--- src/rtl/nec_pkg.sv ---
`default_nettype none
// ============================================================================
// Module      : nec_pkg
// Description : Shared types and constants for the NEC IR decoder. It holds
//               the FSM state enum, the phase windows in 10 us ticks, the
//               inter-edge timeout and the frame length. It also provides a
//               small inclusive window-compare helper.
// Revision    : 1.0  initial release
// ============================================================================
package nec_pkg;

    typedef enum logic [2:0] {
        ST_IDLE      = 3'd0,
        ST_LEAD_LOW  = 3'd1,
        ST_LEAD_HIGH = 3'd2,
        ST_BIT_LOW   = 3'd3,
        ST_BIT_HIGH  = 3'd4,
        ST_STOP      = 3'd5
    } nec_state_t;

    localparam int unsigned C_CNT_W = 11;

    localparam logic [C_CNT_W-1:0] C_CNT_MAX         = 11'd2047;

    // Phase windows in 10 us ticks, both bounds inclusive.
    localparam logic [C_CNT_W-1:0] C_LEAD_LOW_MIN    = 11'd800;
    localparam logic [C_CNT_W-1:0] C_LEAD_LOW_MAX    = 11'd1000;
    localparam logic [C_CNT_W-1:0] C_LEAD_FRM_MIN    = 11'd400;
    localparam logic [C_CNT_W-1:0] C_LEAD_FRM_MAX    = 11'd500;
    localparam logic [C_CNT_W-1:0] C_LEAD_RPT_MIN    = 11'd200;
    localparam logic [C_CNT_W-1:0] C_LEAD_RPT_MAX    = 11'd250;
    localparam logic [C_CNT_W-1:0] C_BIT_LOW_MIN     = 11'd40;
    localparam logic [C_CNT_W-1:0] C_BIT_LOW_MAX     = 11'd70;
    localparam logic [C_CNT_W-1:0] C_BIT_ZERO_MIN    = 11'd40;
    localparam logic [C_CNT_W-1:0] C_BIT_ZERO_MAX    = 11'd70;
    localparam logic [C_CNT_W-1:0] C_BIT_ONE_MIN     = 11'd140;
    localparam logic [C_CNT_W-1:0] C_BIT_ONE_MAX     = 11'd190;
    localparam logic [C_CNT_W-1:0] C_STOP_LOW_MIN    = 11'd40;
    localparam logic [C_CNT_W-1:0] C_STOP_LOW_MAX    = 11'd70;

    // 11 ms without an edge aborts a frame in progress.
    localparam logic [C_CNT_W-1:0] C_TIMEOUT         = 11'd1100;

    localparam int unsigned        C_FRAME_BITS      = 32;

    function automatic logic in_win(
        input logic [C_CNT_W-1:0] val,
        input logic [C_CNT_W-1:0] lo,
        input logic [C_CNT_W-1:0] hi
    );
        return (val >= lo) && (val <= hi);
    endfunction

endpackage
`default_nettype wire

--- src/rtl/ir_sync_edge.sv ---
`default_nettype none
// ============================================================================
// Module      : ir_sync_edge
// Description : Two-flop synchronizer for the asynchronous IR line, reset to
//               the idle (high) level. It is followed by registered
//               falling/rising edge pulses.
// Ports       : clk_i    system clock
//               rst_i    synchronous active-high reset
//               async_i  raw asynchronous input
//               level_o  synchronized level
//               fall_o   one-cycle pulse after a synchronized high->low
//               rise_o   one-cycle pulse after a synchronized low->high
// Revision    : 1.0  initial release
// ============================================================================
module ir_sync_edge
    import nec_pkg::*;
(
    input  logic clk_i,
    input  logic rst_i,
    input  logic async_i,
    output logic level_o,
    output logic fall_o,
    output logic rise_o
);

    logic sync1_q, sync1_d;
    logic sync2_q, sync2_d;
    logic prev_q,  prev_d;
    logic fall_q,  fall_d;
    logic rise_q,  rise_d;

    always_comb begin
        sync1_d = async_i;
        sync2_d = sync1_q;
        prev_d  = sync2_q;
        fall_d  = prev_q & ~sync2_q;
        rise_d  = ~prev_q & sync2_q;
    end

    always_ff @(posedge clk_i) begin
        if (rst_i) begin
            sync1_q <= 1'b1;
            sync2_q <= 1'b1;
            prev_q  <= 1'b1;
            fall_q  <= 1'b0;
            rise_q  <= 1'b0;
        end else begin
            sync1_q <= sync1_d;
            sync2_q <= sync2_d;
            prev_q  <= prev_d;
            fall_q  <= fall_d;
            rise_q  <= rise_d;
        end
    end

    assign level_o = sync2_q;
    assign fall_o  = fall_q;
    assign rise_o  = rise_q;

endmodule
`default_nettype wire

--- src/rtl/nec_ir_decoder.sv ---
`default_nettype none
// ============================================================================
// Module      : nec_ir_decoder
// Description : NEC infrared remote decoder. It measures each low/high phase
//               of the synchronized IR line in 10 us ticks, walks the NEC
//               frame with an FSM and publishes the address and command bytes
//               with a one-cycle irq pulse.
// Config      : NEC_REPEAT_EN - when defined, repeat codes that follow an
//               accepted frame pulse irq_o together with repeat_o.
// Ports       : clk_i      system clock (CLK_HZ, a multiple of 100 kHz)
//               rst_i      synchronous active-high reset
//               ir_i       demodulated IR line, idle high, asynchronous
//               command_o  last accepted command byte
//               address_o  last accepted address byte
//               irq_o      frame / repeat accepted pulse
//               repeat_o   repeat accepted pulse (with irq_o)
//               err_o      malformed / timed-out frame pulse
// Revision    : 1.0  initial release
// ============================================================================
module nec_ir_decoder
    import nec_pkg::*;
#(
    parameter int unsigned CLK_HZ = 50_000_000
) (
    input  logic       clk_i,
    input  logic       rst_i,
    input  logic       ir_i,
    output logic [7:0] command_o,
    output logic [7:0] address_o,
    output logic       irq_o,
    output logic       repeat_o,
    output logic       err_o
);

    localparam int unsigned        C_DIV        = CLK_HZ / 100_000;
    localparam int unsigned        C_PW         = (C_DIV > 1) ? $clog2(C_DIV) : 1;
    localparam logic [C_PW-1:0]    C_PRESC_LAST = C_PW'(C_DIV - 1);
    localparam logic [5:0]         C_LAST_BIT   = 6'(C_FRAME_BITS - 1);

    logic w_level;
    logic w_fall;
    logic w_rise;
    logic w_edge;
    logic w_tick;

    ir_sync_edge u_sync (
        .clk_i   (clk_i),
        .rst_i   (rst_i),
        .async_i (ir_i),
        .level_o (w_level),
        .fall_o  (w_fall),
        .rise_o  (w_rise)
    );

    logic [C_PW-1:0]    presc_q,   presc_d;
    logic [C_CNT_W-1:0] cnt_q,     cnt_d;
    nec_state_t         state_q,   state_d;
    logic [5:0]         bits_q,    bits_d;
    logic [31:0]        shift_q,   shift_d;
    logic               seen_q,    seen_d;
    logic               armed_q,   armed_d;
    logic [7:0]         command_q, command_d;
    logic [7:0]         address_q, address_d;
    logic               irq_q,     irq_d;
    logic               err_q,     err_d;
`ifdef NEC_REPEAT_EN
    logic               rpt_q,     rpt_d;
    logic               repeat_q,  repeat_d;
`endif

    assign w_edge = w_fall | w_rise;
    assign w_tick = (presc_q == C_PRESC_LAST);

    always_comb begin
        presc_d   = presc_q;
        cnt_d     = cnt_q;
        state_d   = state_q;
        bits_d    = bits_q;
        shift_d   = shift_q;
        seen_d    = seen_q;
        armed_d   = armed_q;
        command_d = command_q;
        address_d = address_q;
        irq_d     = 1'b0;
        err_d     = 1'b0;
`ifdef NEC_REPEAT_EN
        rpt_d     = rpt_q;
        repeat_d  = 1'b0;
`endif

        // Phase timer: restarts on every edge so cnt_q always holds the
        // length of the phase currently in progress.
        if (w_edge) begin
            presc_d = '0;
            cnt_d   = '0;
        end else if (w_tick) begin
            presc_d = '0;
            if (cnt_q != C_CNT_MAX) begin
                cnt_d = cnt_q + 1'b1;
            end
        end else begin
            presc_d = presc_q + 1'b1;
        end

        // After reset the line may be in the middle of a frame. Frame starts
        // are ignored until the line has been seen idle-high for a full
        // timeout period, so the tail of an interrupted frame is swallowed
        // without raising err_o.
        if ((state_q == ST_IDLE) && w_level && (cnt_q >= C_TIMEOUT)) begin
            armed_d = 1'b1;
        end

        if ((state_q != ST_IDLE) && !w_edge && (cnt_q >= C_TIMEOUT)) begin
            state_d = ST_IDLE;
            err_d   = 1'b1;
        end else begin
            case (state_q)
                ST_IDLE: begin
                    if (w_fall && armed_q) begin
                        state_d = ST_LEAD_LOW;
                    end
                end

                ST_LEAD_LOW: begin
                    if (w_rise) begin
                        if (in_win(cnt_q, C_LEAD_LOW_MIN, C_LEAD_LOW_MAX)) begin
                            state_d = ST_LEAD_HIGH;
                        end else begin
                            state_d = ST_IDLE;
                            err_d   = 1'b1;
                        end
                    end
                end

                ST_LEAD_HIGH: begin
                    if (w_fall) begin
                        if (in_win(cnt_q, C_LEAD_FRM_MIN, C_LEAD_FRM_MAX)) begin
                            state_d = ST_BIT_LOW;
                            bits_d  = '0;
`ifdef NEC_REPEAT_EN
                            rpt_d   = 1'b0;
`endif
                        end else if (in_win(cnt_q, C_LEAD_RPT_MIN, C_LEAD_RPT_MAX)) begin
`ifdef NEC_REPEAT_EN
                            state_d = ST_STOP;
                            rpt_d   = 1'b1;
`else
                            state_d = ST_IDLE;
`endif
                        end else begin
                            state_d = ST_IDLE;
                            err_d   = 1'b1;
                        end
                    end
                end

                ST_BIT_LOW: begin
                    if (w_rise) begin
                        if (in_win(cnt_q, C_BIT_LOW_MIN, C_BIT_LOW_MAX)) begin
                            state_d = ST_BIT_HIGH;
                        end else begin
                            state_d = ST_IDLE;
                            err_d   = 1'b1;
                        end
                    end
                end

                ST_BIT_HIGH: begin
                    if (w_fall) begin
                        if (in_win(cnt_q, C_BIT_ZERO_MIN, C_BIT_ZERO_MAX) ||
                            in_win(cnt_q, C_BIT_ONE_MIN,  C_BIT_ONE_MAX)) begin
                            // LSB first: new bit enters at the top.
                            shift_d = {in_win(cnt_q, C_BIT_ONE_MIN, C_BIT_ONE_MAX),
                                       shift_q[31:1]};
                            bits_d  = bits_q + 1'b1;
                            state_d = (bits_q == C_LAST_BIT) ? ST_STOP : ST_BIT_LOW;
                        end else begin
                            state_d = ST_IDLE;
                            err_d   = 1'b1;
                        end
                    end
                end

                ST_STOP: begin
                    if (w_rise) begin
                        state_d = ST_IDLE;
                        if (!in_win(cnt_q, C_STOP_LOW_MIN, C_STOP_LOW_MAX)) begin
                            err_d = 1'b1;
`ifdef NEC_REPEAT_EN
                        end else if (rpt_q) begin
                            // A repeat with no prior frame is dropped silently.
                            if (seen_q) begin
                                irq_d    = 1'b1;
                                repeat_d = 1'b1;
                            end
`endif
                        end else if (shift_q[23:16] == ~shift_q[31:24]) begin
                            command_d = shift_q[23:16];
                            address_d = shift_q[7:0];
                            irq_d     = 1'b1;
                            seen_d    = 1'b1;
                        end else begin
                            err_d = 1'b1;
                        end
                    end
                end

                default: begin
                    state_d = ST_IDLE;
                end
            endcase
        end
    end

    always_ff @(posedge clk_i) begin
        if (rst_i) begin
            presc_q   <= '0;
            cnt_q     <= '0;
            state_q   <= ST_IDLE;
            bits_q    <= '0;
            shift_q   <= '0;
            seen_q    <= 1'b0;
            armed_q   <= 1'b0;
            command_q <= '0;
            address_q <= '0;
            irq_q     <= 1'b0;
            err_q     <= 1'b0;
`ifdef NEC_REPEAT_EN
            rpt_q     <= 1'b0;
            repeat_q  <= 1'b0;
`endif
        end else begin
            presc_q   <= presc_d;
            cnt_q     <= cnt_d;
            state_q   <= state_d;
            bits_q    <= bits_d;
            shift_q   <= shift_d;
            seen_q    <= seen_d;
            armed_q   <= armed_d;
            command_q <= command_d;
            address_q <= address_d;
            irq_q     <= irq_d;
            err_q     <= err_d;
`ifdef NEC_REPEAT_EN
            rpt_q     <= rpt_d;
            repeat_q  <= repeat_d;
`endif
        end
    end

    assign command_o = command_q;
    assign address_o = address_q;
    assign irq_o     = irq_q;
    assign err_o     = err_q;
`ifdef NEC_REPEAT_EN
    assign repeat_o  = repeat_q;
`else
    assign repeat_o  = 1'b0;
`endif

endmodule
`default_nettype wire

--- config.mk ---
export PLATFORM = asap7
export DESIGN_NAME = nec_ir_decoder
export DESIGN_NICKNAME = d
export VERILOG_FILES = /design/src/rtl/nec_pkg.sv /design/src/rtl/ir_sync_edge.sv /design/src/rtl/nec_ir_decoder.sv
export SDC_FILE = /design/constraint.sdc
export NUM_CORES = 1
export LEC_CHECK = 0
export ABC_AREA = 1
export BUFFER_PORTS_ARGS = -buffer_cell BUFx2_ASAP7_75t_R
export CAP_MARGIN = 20
export CORE_MARGIN = 1
export CORE_UTILIZATION = 23
export CORNER = TC
export DETAILED_ROUTE_END_ITERATION = 7
export GPL_TIMING_DRIVEN = 0
export HOLD_SLACK_MARGIN = 5.0
export REMOVE_ABC_BUFFERS = 1
export SLEW_MARGIN = 0
export SYNTH_ARGS = -nofsm -noshare
export SYNTH_HDL_FRONTEND = slang
export SYNTH_SLANG_ARGS = --single-unit
--- constraint.sdc ---
# times in ps, capacitances in fF
create_clock -name clk_i -period 298 [get_ports clk_i]
set_input_delay 29.8 -clock clk_i [delete_from_list [all_inputs] [get_ports clk_i]]
set_output_delay 29.8 -clock clk_i [all_outputs]
set_load 2 [all_outputs]
### Word level (Yosys, flattened, before mapping)

Cells that the tools add are included.

* register bits after elaboration: 85
* input port bits: 3
* output and inout bits: 19
* word-level logic and storage cells: 112

* add/subtract/negate cells: 3
* magnitude comparators: 11
* eq/ne operators: 17
* multiplexer cells: 32
* bitwise gates (word level): 10
* reduce and logical (&&, ||, !) cells: 24

Operator list (number)
* two-way mux 3 bit: 9
* two-way mux 6 bit: 4
* greater-or-equal comparator 11 x 8 -> 1 bit (second input constant): 2
* less-or-equal comparator 11 x 8 -> 1 bit (second input constant): 2
* one-hot mux 3 bit (6 select lines): 1
* two-way mux 1 bit: 14
* != test 2 x 1 -> 1 bit (second input constant): 6
* one-hot mux 6 bit (2 select lines): 1
* AND reduction 6 bit: 2
* adder 11 x 1 -> 11 bit (second input constant): 1
* greater-or-equal comparator 11 x 10 -> 1 bit (second input constant): 1
* greater-or-equal comparator 11 bit (second input constant): 1
* greater-or-equal comparator 11 x 6 -> 1 bit (second input constant): 1
* greater-or-equal comparator 11 x 9 -> 1 bit (second input constant): 1
* less-or-equal comparator 11 x 10 -> 1 bit (second input constant): 1
* less-or-equal comparator 11 x 7 -> 1 bit (second input constant): 1
* less-or-equal comparator 11 x 9 -> 1 bit (second input constant): 1
* != test 11 bit (second input constant): 1
* logical AND 1 bit: 10
* adder 9 x 1 -> 9 bit (second input constant): 1
* == test 9 bit (second input constant): 1
* == test 8 bit: 1
* NOT 8 bit: 1
* adder 6 x 1 -> 6 bit (second input constant): 1
* other kinds (21): 32

### Logic depth before layout (Yosys ltp)

Gate-level depths: netlist of run 1.

* depth after elaboration: 7
* depth in mapped cells: 12
* gate-level depth less buffers: 9

### Modules after synthesis

A second synthesis of run 1 with hierarchy kept.

* cells, all modules: 609
* area total of the unflattened synthesis: 77.974 um^2

Modules (own cells, without submodules)
* nec_ir_decoder: instances 1, cells each 594, area each 75.379 um^2, sequential area each 23.328 um^2
* ir_sync_edge: instances 1, cells each 15, area each 2.595 um^2, sequential area each 1.458 um^2

### Least setup slack after synthesis of run 1

Ideal clock, no wire load.

* path type: register to register
* start point: reg cnt_q[0]
* end point: reg shift_q[12]
* setup time: 21.5 ps
* arrival: 271.0 ps
* required time: 276.5 ps
* path slack: 5.6 ps
* stages on the path, launching flop included: 11
* buffers on the path: 2
* clock period less this slack: 292.4 ps
* cells stage by stage: DFFHQNx1 NOR2x2 AOI21x1 NAND2x1 AOI21x1 INVx2 AOI21x1 BUFx12f BUFx6f NAND3x1 AOI21x1

* cells in the longest elaborated chain, start to end: 4
* elaborated cells between the ends (all ways): 11
* those cells by class: order compare: 5; bitwise: 1; reduce/logical: 5

Ends and longest elaborated chain
* start: declaration: RTL line nec_ir_decoder.sv:56 `logic [C_CNT_W-1:0] cnt_q, cnt_d;`
* start signal: assignment: RTL line nec_ir_decoder.sv:234 `cnt_q <= cnt_d;`
* greater-or-equal comparator 11 x 6 -> 1 bit, or another cell as far along: RTL line nec_pkg.sv:51 `return (val >= lo) && (val <= hi);`
* logical AND 1 bit, on equally long branches: RTL line nec_pkg.sv:51, nec_ir_decoder.sv:113
* logical OR 1 bit or NOT 1 bit (tied branches)
* AND reduction 4 bit (no source line) *
* end signal: assignment: RTL line nec_ir_decoder.sv:237 `shift_q <= shift_d;`
* end: declaration: RTL line nec_ir_decoder.sv:59 `logic [31:0] shift_q, shift_d;`

Mark *: on every way between the ends. The rest lies on a longest branch, timed or not.
A chain may end at the register's enable or synchronous reset.

### Worst setup path in the final report of run 1

* start point: reg cnt_q[4]
* end point: reg shift_q[28]

The elaborated chain is that of the path after synthesis.

==> results of run 1 <==
[cell usage after synthesis, types with 2 or more instances]
| library cell | number | area share (%) |
|---|---|---|
| INVx1_ASAP7_75t_R | 90 | 4.9 |
| DFFHQNx1_ASAP7_75t_R | 85 | 31 |
| AOI21x1_ASAP7_75t_R | 82 | 12 |
| OAI21x1_ASAP7_75t_R | 59 | 8.6 |
| NAND2x1_ASAP7_75t_R | 47 | 5.1 |
| NAND3x1_ASAP7_75t_R | 43 | 8.6 |
| NOR2x1_ASAP7_75t_R | 32 | 3.5 |
| AO21x1_ASAP7_75t_R | 22 | 2.4 |
| OR4x1_ASAP7_75t_R | 22 | 2.8 |
| AND3x1_ASAP7_75t_R | 19 | 2.1 |
| BUFx2_ASAP7_75t_R | 17 | 1.5 |
| NOR2x2_ASAP7_75t_R | 11 | 2.0 |
| AND2x2_ASAP7_75t_R | 10 | 1.1 |
| XOR2x2_ASAP7_75t_R | 10 | 2.0 |
| BUFx12f_ASAP7_75t_R | 9 | 2.9 |
| XNOR2x2_ASAP7_75t_R | 8 | 1.6 |
| BUFx6f_ASAP7_75t_R | 7 | 1.3 |
| NAND2x2_ASAP7_75t_R | 6 | 1.1 |
| OR3x1_ASAP7_75t_R | 6 | 0.65 |
| INVx2_ASAP7_75t_R | 5 | 0.36 |
| NOR3x1_ASAP7_75t_R | 5 | 1.0 |
| INVx3_ASAP7_75t_R | 3 | 0.27 |
| BUFx5_ASAP7_75t_R | 2 | 0.29 |
| OA211x2_ASAP7_75t_R | 2 | 0.29 |
| OA21x2_ASAP7_75t_R | 2 | 0.25 |
| OR2x2_ASAP7_75t_R | 2 | 0.22 |
[area by class of cell]
cell class	instances	area, µm²
Tie cell	1	0.04374
Multi-Input combinational cell	396	46.35
Inverter	101	5.016
Timing Repair Buffer	83	9.900
Fill cell	1474	248.8
Tap cell	136	3.966
Timing Repair inverter	5	0.6269
Clock buffer	15	2.391
Sequential cell	85	24.93
[repair_timing]
action,CTS,global route
setup buffers,39,12
pin swaps,10,24
gates resized for setup,38,21
hold buffers,2,0
endpoints found under the setup margin,69,69
cloned,4,4
hold endpoints to repair,1,0
[worst register-to-register path: cells and delay by family, from the launching register on]
family                 cells  stage delay (ps)
buffers and inverters      6              130
DFF                        1               74
AOI/OAI and AO/OA          3               52
and+or+nand+nor            4               49
[logic make-up (layout without fill, tap and decap cells)]
group	Yosys count	in the layout	synth area share [%]
AND/OR/NAND/NOR	207	208	29.03
buffers and inverters	138	204	12.33
other	1	1	0.05458
flip-flops	85	85	30.93
XOR/XNOR	19	19	3.820
AO/OA/AOI/OAI	169	169	23.83
[where the power goes]
group          internal [W]  switching (W)  total [W]  leakage (nW)
Combinational    0.00000642      0.0000155  0.0000220          74.9
Clock              0.000158       0.000119   0.000277          3.33
Sequential         0.000337     0.00000159   0.000338          19.1
Total              0.000502       0.000136   0.000638          97.4
[state kept, by name (all words and copies together), names as in the netlist]
name / cells
err_o: 1
irq_o: 1
u_sync.rise_o: 1
shift_q: 32
state_q: 3
u_sync.sync1_q: 1
u_sync.level_o: 1
command_o: 8
bits_q: 6
address_o: 8
u_sync.fall_o: 1
armed_q: 1
presc_q: 9
cnt_q: 11
u_sync.prev_q: 1
[layer usage]
metal,vias to the layer above,routed length [µm]
M6,0,0
M4,14,68
M2,2787,604
M3,132,691
M7,-,0
M1,2136,-
M5,0,16
[final timing paths]
check                            start                         to  slack, ps  cells past startpoint
min reg2reg  u_sync.sync1_q$_SDFF_PP1_  u_sync.level_o$_SDFF_PP1_         43                      1
max reg2reg      cnt_q[4]$_SDFFE_PP0P_   shift_q[28]$_SDFFE_PP0P_        -20                     13
max              cnt_q[4]$_SDFFE_PP0P_   shift_q[28]$_SDFFE_PP0P_        -20                     13
min                              rst_i  address_o[6]$_SDFFE_PP0P_         10                      2
[metrics by stage]
| step | util (%) | area [µm²] |
|---|---|---|
| 2_1_floorplan | - | 75.09 |
| 3_3_place_gp | 23.54 | 80.51 |
| 3_5_place_dp | 24.16 | 82.62 |
| 4_1_cts | 26.63 | 91.08 |
| 5_1_grt | 27.25 | 93.22 |
| 6_report | 27.25 | 93.22 |
==> results.toml, run 1 <==
[run_status]
run_status = "finished, violations left"
violations = "negative setup slack"

[route]
vias = 5069
drt-wirelength-per-cell_um = 1.679
drt_wl_total_um = 1380
vias_per_cell = 6.167
post-route-drc-count = 0
first_pass_detailed_route_iteration_total = 2
drt_first_iter_violations = 95
detail-route-antenna-nets = 0

[cts]
clockRootBuffer = "BUFx4_ASAP7_75t_R"
clk-insertion-delay-late_ps = 66
tritoncts = "done"
clock_path_buffers = 2
clk_transition_reported_paths_ps = 27
cts_num_sinks = 85
h-tree-depth = 3
cts_buffers = 9

[critical_path]
end_kind = "flip-flop"
path_delay_family = "buffers and inverters"
critPathBufInv = 6
crit_required_ps = 351
crit_arrival_ps = 371
startpoint_type = "flip-flop"
list_of_cells_traversed_by_the_critical_path = "BUFx6f -> BUFx6f -> NAND3x2 -> NAND2x1 -> OAI21x1 -> NAND2x2 -> AOI21x1 -> BUFx6f -> BUFx12f -> BUFx12f -> BUFx4f -> NAND3x1 -> AOI21x1"
slowest_delay_ps = 74
path_common_cell = "BUFx6f_ASAP7_75t_R"
criticalPathCategory = "reg2reg"
slowest_stage = "DFFHQNx2_ASAP7_75t_R"
critical_path.max_fanout = 5

[timing]
fin_skew_ps = 4.257
fmaxAchievable_mhz = 3143
finalHoldWorstSlack_ps = 10.06
setup_viol_count_final = 33
max_slew.worst_pin.slew_ps = 143.8
grt_setup_unrepaired = "true"
timing.final.hold_violations = 0
setup_tns_ps = -501.3
setup_slack_ps = -20.14
post-route-period-util_pct = 106.8
slew-limit-headroom_pct = 55.05
timing_max_transition_violations_final = 0
layout_min_cycle_time_ps = 318.1

[final_layout]
num-nets-final = 685
antenna_cells = 0
final_common_cell = "INVx1_ASAP7_75t_R"
post_layout_nonfiller_instances = 822
flow.area_growth_from_synthesis_pct = 16.32
most-common-layout-cells = "88 x INVx1_ASAP7_75t_R, 82 x AOI21x1_ASAP7_75t_R, 75 x DFFHQNx1_ASAP7_75t_R, 59 x OAI21x1_ASAP7_75t_R, 45 x NAND2x1_ASAP7_75t_R"
fraction_of_final_layout_cells_sized_beyond_drive_strength_1_pct = 27.70

[global_routing]
m4_global_route_usage_pct = 1.303
global_route.usage.total_pct = 4.007
grtUsagem3_pct = 8.041
grt.overflow.total = 0
busiest_layer = "M2"
grt_max_degree = 33
global_route_wire_length_before_repair_um = 2266
first_global_vias = 4860
globalRoutem2Util_pct = 9.369

[logic_synthesis]
ys_types = 39
share_of_the_yosys_chip_area_belonging_to_registers_pct = 30.93
number_of_instances_in_the_synthesized_netlist = 619
synth_ff_type = "DFFHQNx1_ASAP7_75t_R"
synth.avg_cell_area_um2 = 0.1295
synthArstFlopShare_pct = 0
ff_latch_count_synth = 85
netlist_area_before_placement_um2 = 80.15
yosys_warnings = 1

[job]
maxCapViolCount = 0

[placed_design]
dp_cells = 746
place.port_buffers = 20
dp_worst_setup_slack_ps = -189.5
dp_hpwl_um = 910
gp_routability_congestion = 0.5123

[die]
ios = 22
die_w_um = 20.67
start_util_pct = 23.43
floorplan.die.height_um = 20.67
placement_rows = 68
design.die.area_um2 = 427.1
core_area_um2 = 342.0

[pwr]
powerDensity_nw_per_um2 = 6842
totalPowerFinal_w = 0.0006379
p_leak_nw = 97.39
ir_worst_vdd_v = 0.002106

[worst_hold_path]
worstHoldPathType = "in2reg"
(Power assumes the default switching activity.)
==> inputs of run 2 (changes only) <==
ABC_AREA = unset   (was 1)
CELL_PAD_IN_SITES_DETAIL_PLACEMENT = 0   (was unset)
CELL_PAD_IN_SITES_GLOBAL_PLACEMENT = 1   (was unset)
PLACE_DENSITY_LB_ADDON = 0.1   (was unset)
==> run 2 against run 1 <==
Net effect:
- the flow still finishes with violations (negative setup slack)
- final cell count fell by 17%
- fmax rose by 0.31%
- first-iteration DRC count rose by 39%
- worst setup slack improved by 0.98 ps
- core utilization rose by 1.1 points
- synthesized cell count fell by 20%
- wire length rose by 6.5%
==> results.toml, run 2 <==
[pwr]
p_leak_nw = 82.83
ir_worst_vdd_v = 0.004843
powerDensity_nw_per_um2 = 7887

[logic_synthesis]
synth_ff_type = "DFFHQNx1_ASAP7_75t_R"
synth-adder-area-share_pct = 0
yosysTopAreaCellShare_pct = 39.42
synthArstFlopShare_pct = 0
synth.avg_cell_area_um2 = 0.1276
main_combinational_cell_family_by_area_after_synthesis = "simple AND/OR/NAND/NOR gates"
share_of_the_yosys_chip_area_belonging_to_registers_pct = 39.42
ff_latch_count_synth = 85
yosys_warnings = 1
synthXorXnorAreaFrac_pct = 3.061
netlist_area_before_placement_um2 = 62.88
synth-simple-area-share_pct = 28.08
ys_top_cells_by_area = "DFFHQNx1_ASAP7_75t_R 39%, OA211x2_ASAP7_75t_R 12%, NAND2x1_ASAP7_75t_R 9.0%"
netlist.top_cell.by_area = "DFFHQNx1_ASAP7_75t_R"
ys_types = 34
post_synth_most_frequent_cells = "85 x DFFHQNx1_ASAP7_75t_R, 71 x INVx1_ASAP7_75t_R, 65 x NAND2x1_ASAP7_75t_R, 64 x OA211x2_ASAP7_75t_R, 26 x OR3x1_ASAP7_75t_R"
number_of_instances_in_the_synthesized_netlist = 493
yosys.cell_count.top_type = "DFFHQNx1_ASAP7_75t_R"
synth-compound-area-share_pct = 18.53

[critical_path]
critical_path.max_fanout = 8
crit_required_ps = 352
end_kind = "flip-flop"
criticalPathCategory = "reg2reg"
timing.reg2reg.setup_slack_ps = -19
worstReg2RegEnd = "shift_q[11]$_SDFFE_PP0P_"
worstSetupStartpoint = "cnt_q[3]$_SDFFE_PP0P_"
crit_arrival_ps = 371
cp_endpoint = "shift_q[11]$_SDFFE_PP0P_"
critical_path.reg2reg.startpoint = "cnt_q[3]$_SDFFE_PP0P_"
worst-r2r-cell-count = 7
startpoint_type = "flip-flop"

[timing]
setup_slack_ps = -19.16
setup_tns_ps = -756.2
fmaxAchievable_mhz = 3153
setup_viol_count_final = 57
finalHoldWorstSlack_ps = 8.852
grt_setup_unrepaired = "true"
layout_min_cycle_time_ps = 317.2
fin_skew_ps = 5.031
timing.final.hold_violations = 0
post-route-period-util_pct = 106.4
slew-limit-headroom_pct = 68.95
max_slew.worst_pin.slew_ps = 99.36
timing_max_transition_violations_final = 0

[route]
detail-route-antenna-nets = 0
drt_wl_total_um = 1470
vias = 4530
drt-wirelength-per-cell_um = 2.149
first_pass_detailed_route_iteration_total = 3
vias_per_cell = 6.623
post-route-drc-count = 0
drt_first_iter_violations = 132

[final_layout]
regMostFlops = "shift_q"
finalCoreUtilization_pct = 28.34
num-nets-final = 562
fillCellCount = 1244
flow.area_growth_from_synthesis_pct = 20.26
post_layout_nonfiller_instances = 684
antenna_cells = 0
most-common-layout-cells = "75 x DFFHQNx1_ASAP7_75t_R, 69 x OA211x2_ASAP7_75t_R, 66 x INVx1_ASAP7_75t_R, 58 x NAND2x1_ASAP7_75t_R, 42 x BUFx3_ASAP7_75t_R"
largest_register_ff_count = 32
fraction_of_final_layout_cells_sized_beyond_drive_strength_1_pct = 42.73
reg.largest.list = "shift_q: 32 flops, cnt_q: 11 flops, presc_q: 9 flops"
final_common_cell = "DFFHQNx1_ASAP7_75t_R"

[cts]
cts_buffers = 9
clk-insertion-delay-late_ps = 67
clockRootBuffer = "BUFx4_ASAP7_75t_R"
cts_num_sinks = 85
clk_transition_reported_paths_ps = 28
clock_path_buffers = 2
tritoncts = "done"
h-tree-depth = 3

[placed_design]
place.port_buffers = 20
dp_worst_setup_slack_ps = -166.9
dp_cells = 599
dp_hpwl_um = 797.5
gp_routability_congestion = 0.5326

[global_routing]
global_route.usage.total_pct = 5.238
global_route_wire_length_before_repair_um = 2260
grt_max_degree = 41
first_global_vias = 4216
grt.overflow.total = 0

[die]
floorplan.die.height_um = 18.54
die_w_um = 18.54
design.die.area_um2 = 343.5
start_util_pct = 23.57
placement_rows = 60
ios = 22
core_area_um2 = 266.8

[run_status]
run_status = "finished, violations left"
violations = "negative setup slack"

[worst_hold_path]
worstHoldPathType = "in2reg"

[job]
maxCapViolCount = 0
-- run 2: cell types whose count changed after synthesis, moves of 11 or more --
cell	change
OR4x1_ASAP7_75t_R	-16
NOR2x1_ASAP7_75t_R	-21
OR2x2_ASAP7_75t_R	+14
OR3x1_ASAP7_75t_R	+20
INVx1_ASAP7_75t_R	-19
AND4x1_ASAP7_75t_R	+12
AOI21x1_ASAP7_75t_R	-75
NAND2x1_ASAP7_75t_R	+18
NOR2x2_ASAP7_75t_R	-11
AO21x1_ASAP7_75t_R	-15
NAND3x1_ASAP7_75t_R	-42
OA211x2_ASAP7_75t_R	+62
OAI21x1_ASAP7_75t_R	-51
-- run 2: power by group --
part	leakage [nW]	internal, W	total (W)	switching [W]
Clock	2.60	0.000116	0.000243	0.000127
Sequential	19.1	0.000337	0.000339	0.00000225
Combinational	61.1	0.00000501	0.0000138	0.00000874
Total	82.8	0.000458	0.000596	0.000138
-- run 2: final cells by class --
cell class	count	area [µm²]	share of cell area, %
Clock buffer	13	1.750	2.313
Tap cell	120	3.499	4.627
Multi-Input combinational cell	308	33.59	44.42
Tie cell	1	0.04374	0.05784
Sequential cell	85	24.93	32.97
Clock inverter	3	0.4666	0.6169
Timing Repair Buffer	83	8.150	10.78
Inverter	71	3.193	4.222
-- run 2: per-stage QoR --
step	instance area, µm²	total power (W)
final	75.63	0.0005965
after global routing	75.63	0.0006143
after CTS	74.30	0.0006048
after detailed placement	64.46	0.0003676
after global placement	64.12	0.0003662
after floorplan	59.17	0.0003619
-- run 2: metal layers --
metal	global-route usage [%]	wire, µm	vias up
M4	1.603	71	25
M2	12.87	686	2527
M6	0	0	0
M7	0	0	-
M1	-	-	1829
M3	9.796	679	149
M5	1.373	33	0
-- run 2: critical path, stage by stage (launching register included) --
cell and delay (ps):
DFFHQNx2_ASAP7_75t_R 76, OR4x1_ASAP7_75t_R 46, OR2x6_ASAP7_75t_R 30, AND5x2_ASAP7_75t_R 35
OA211x2_ASAP7_75t_R 44, BUFx6f_ASAP7_75t_R 26, NAND2x2_ASAP7_75t_R 14, OA211x2_ASAP7_75t_R 27
-- run 2: timing repair --
item | CTS | global route
setup buffers | 47 | 10
hold buffers | 2 | 0
setup endpoints to repair | 65 | 61
cloned | 10 | 1
endpoints found under the hold margin | 1 | 0
pin swaps | 30 | 20
gates resized for setup | 37 | 10
-- run 2: logic make-up after synthesis --
| family | count (synthesis) |
|---|---|
| and+or+nand+nor | 190 |
| buffers and inverters | 106 |
| AOI/OAI and AO/OA | 99 |
| DFF | 85 |
| other | 1 |
| xor gates and xnor gates | 12 |
-- run 2: how the worst min path moves through the flow --
stage	start	to	slack [ps]	depth (start not counted)
after floorplan	rst_i	bits_q[4]$_SDFFE_PP0P_	25	1
after global placement	u_sync.sync1_q$_SDFF_PP1_	u_sync.level_o$_SDFF_PP1_	46	1
after detailed placement	u_sync.sync1_q$_SDFF_PP1_	u_sync.level_o$_SDFF_PP1_	47	1
after global routing	rst_i	bits_q[0]$_SDFFE_PP0P_	8	2
final	rst_i	bits_q[0]$_SDFFE_PP0P_	9	2
after CTS	rst_i	bits_q[4]$_SDFFE_PP0P_	6	2
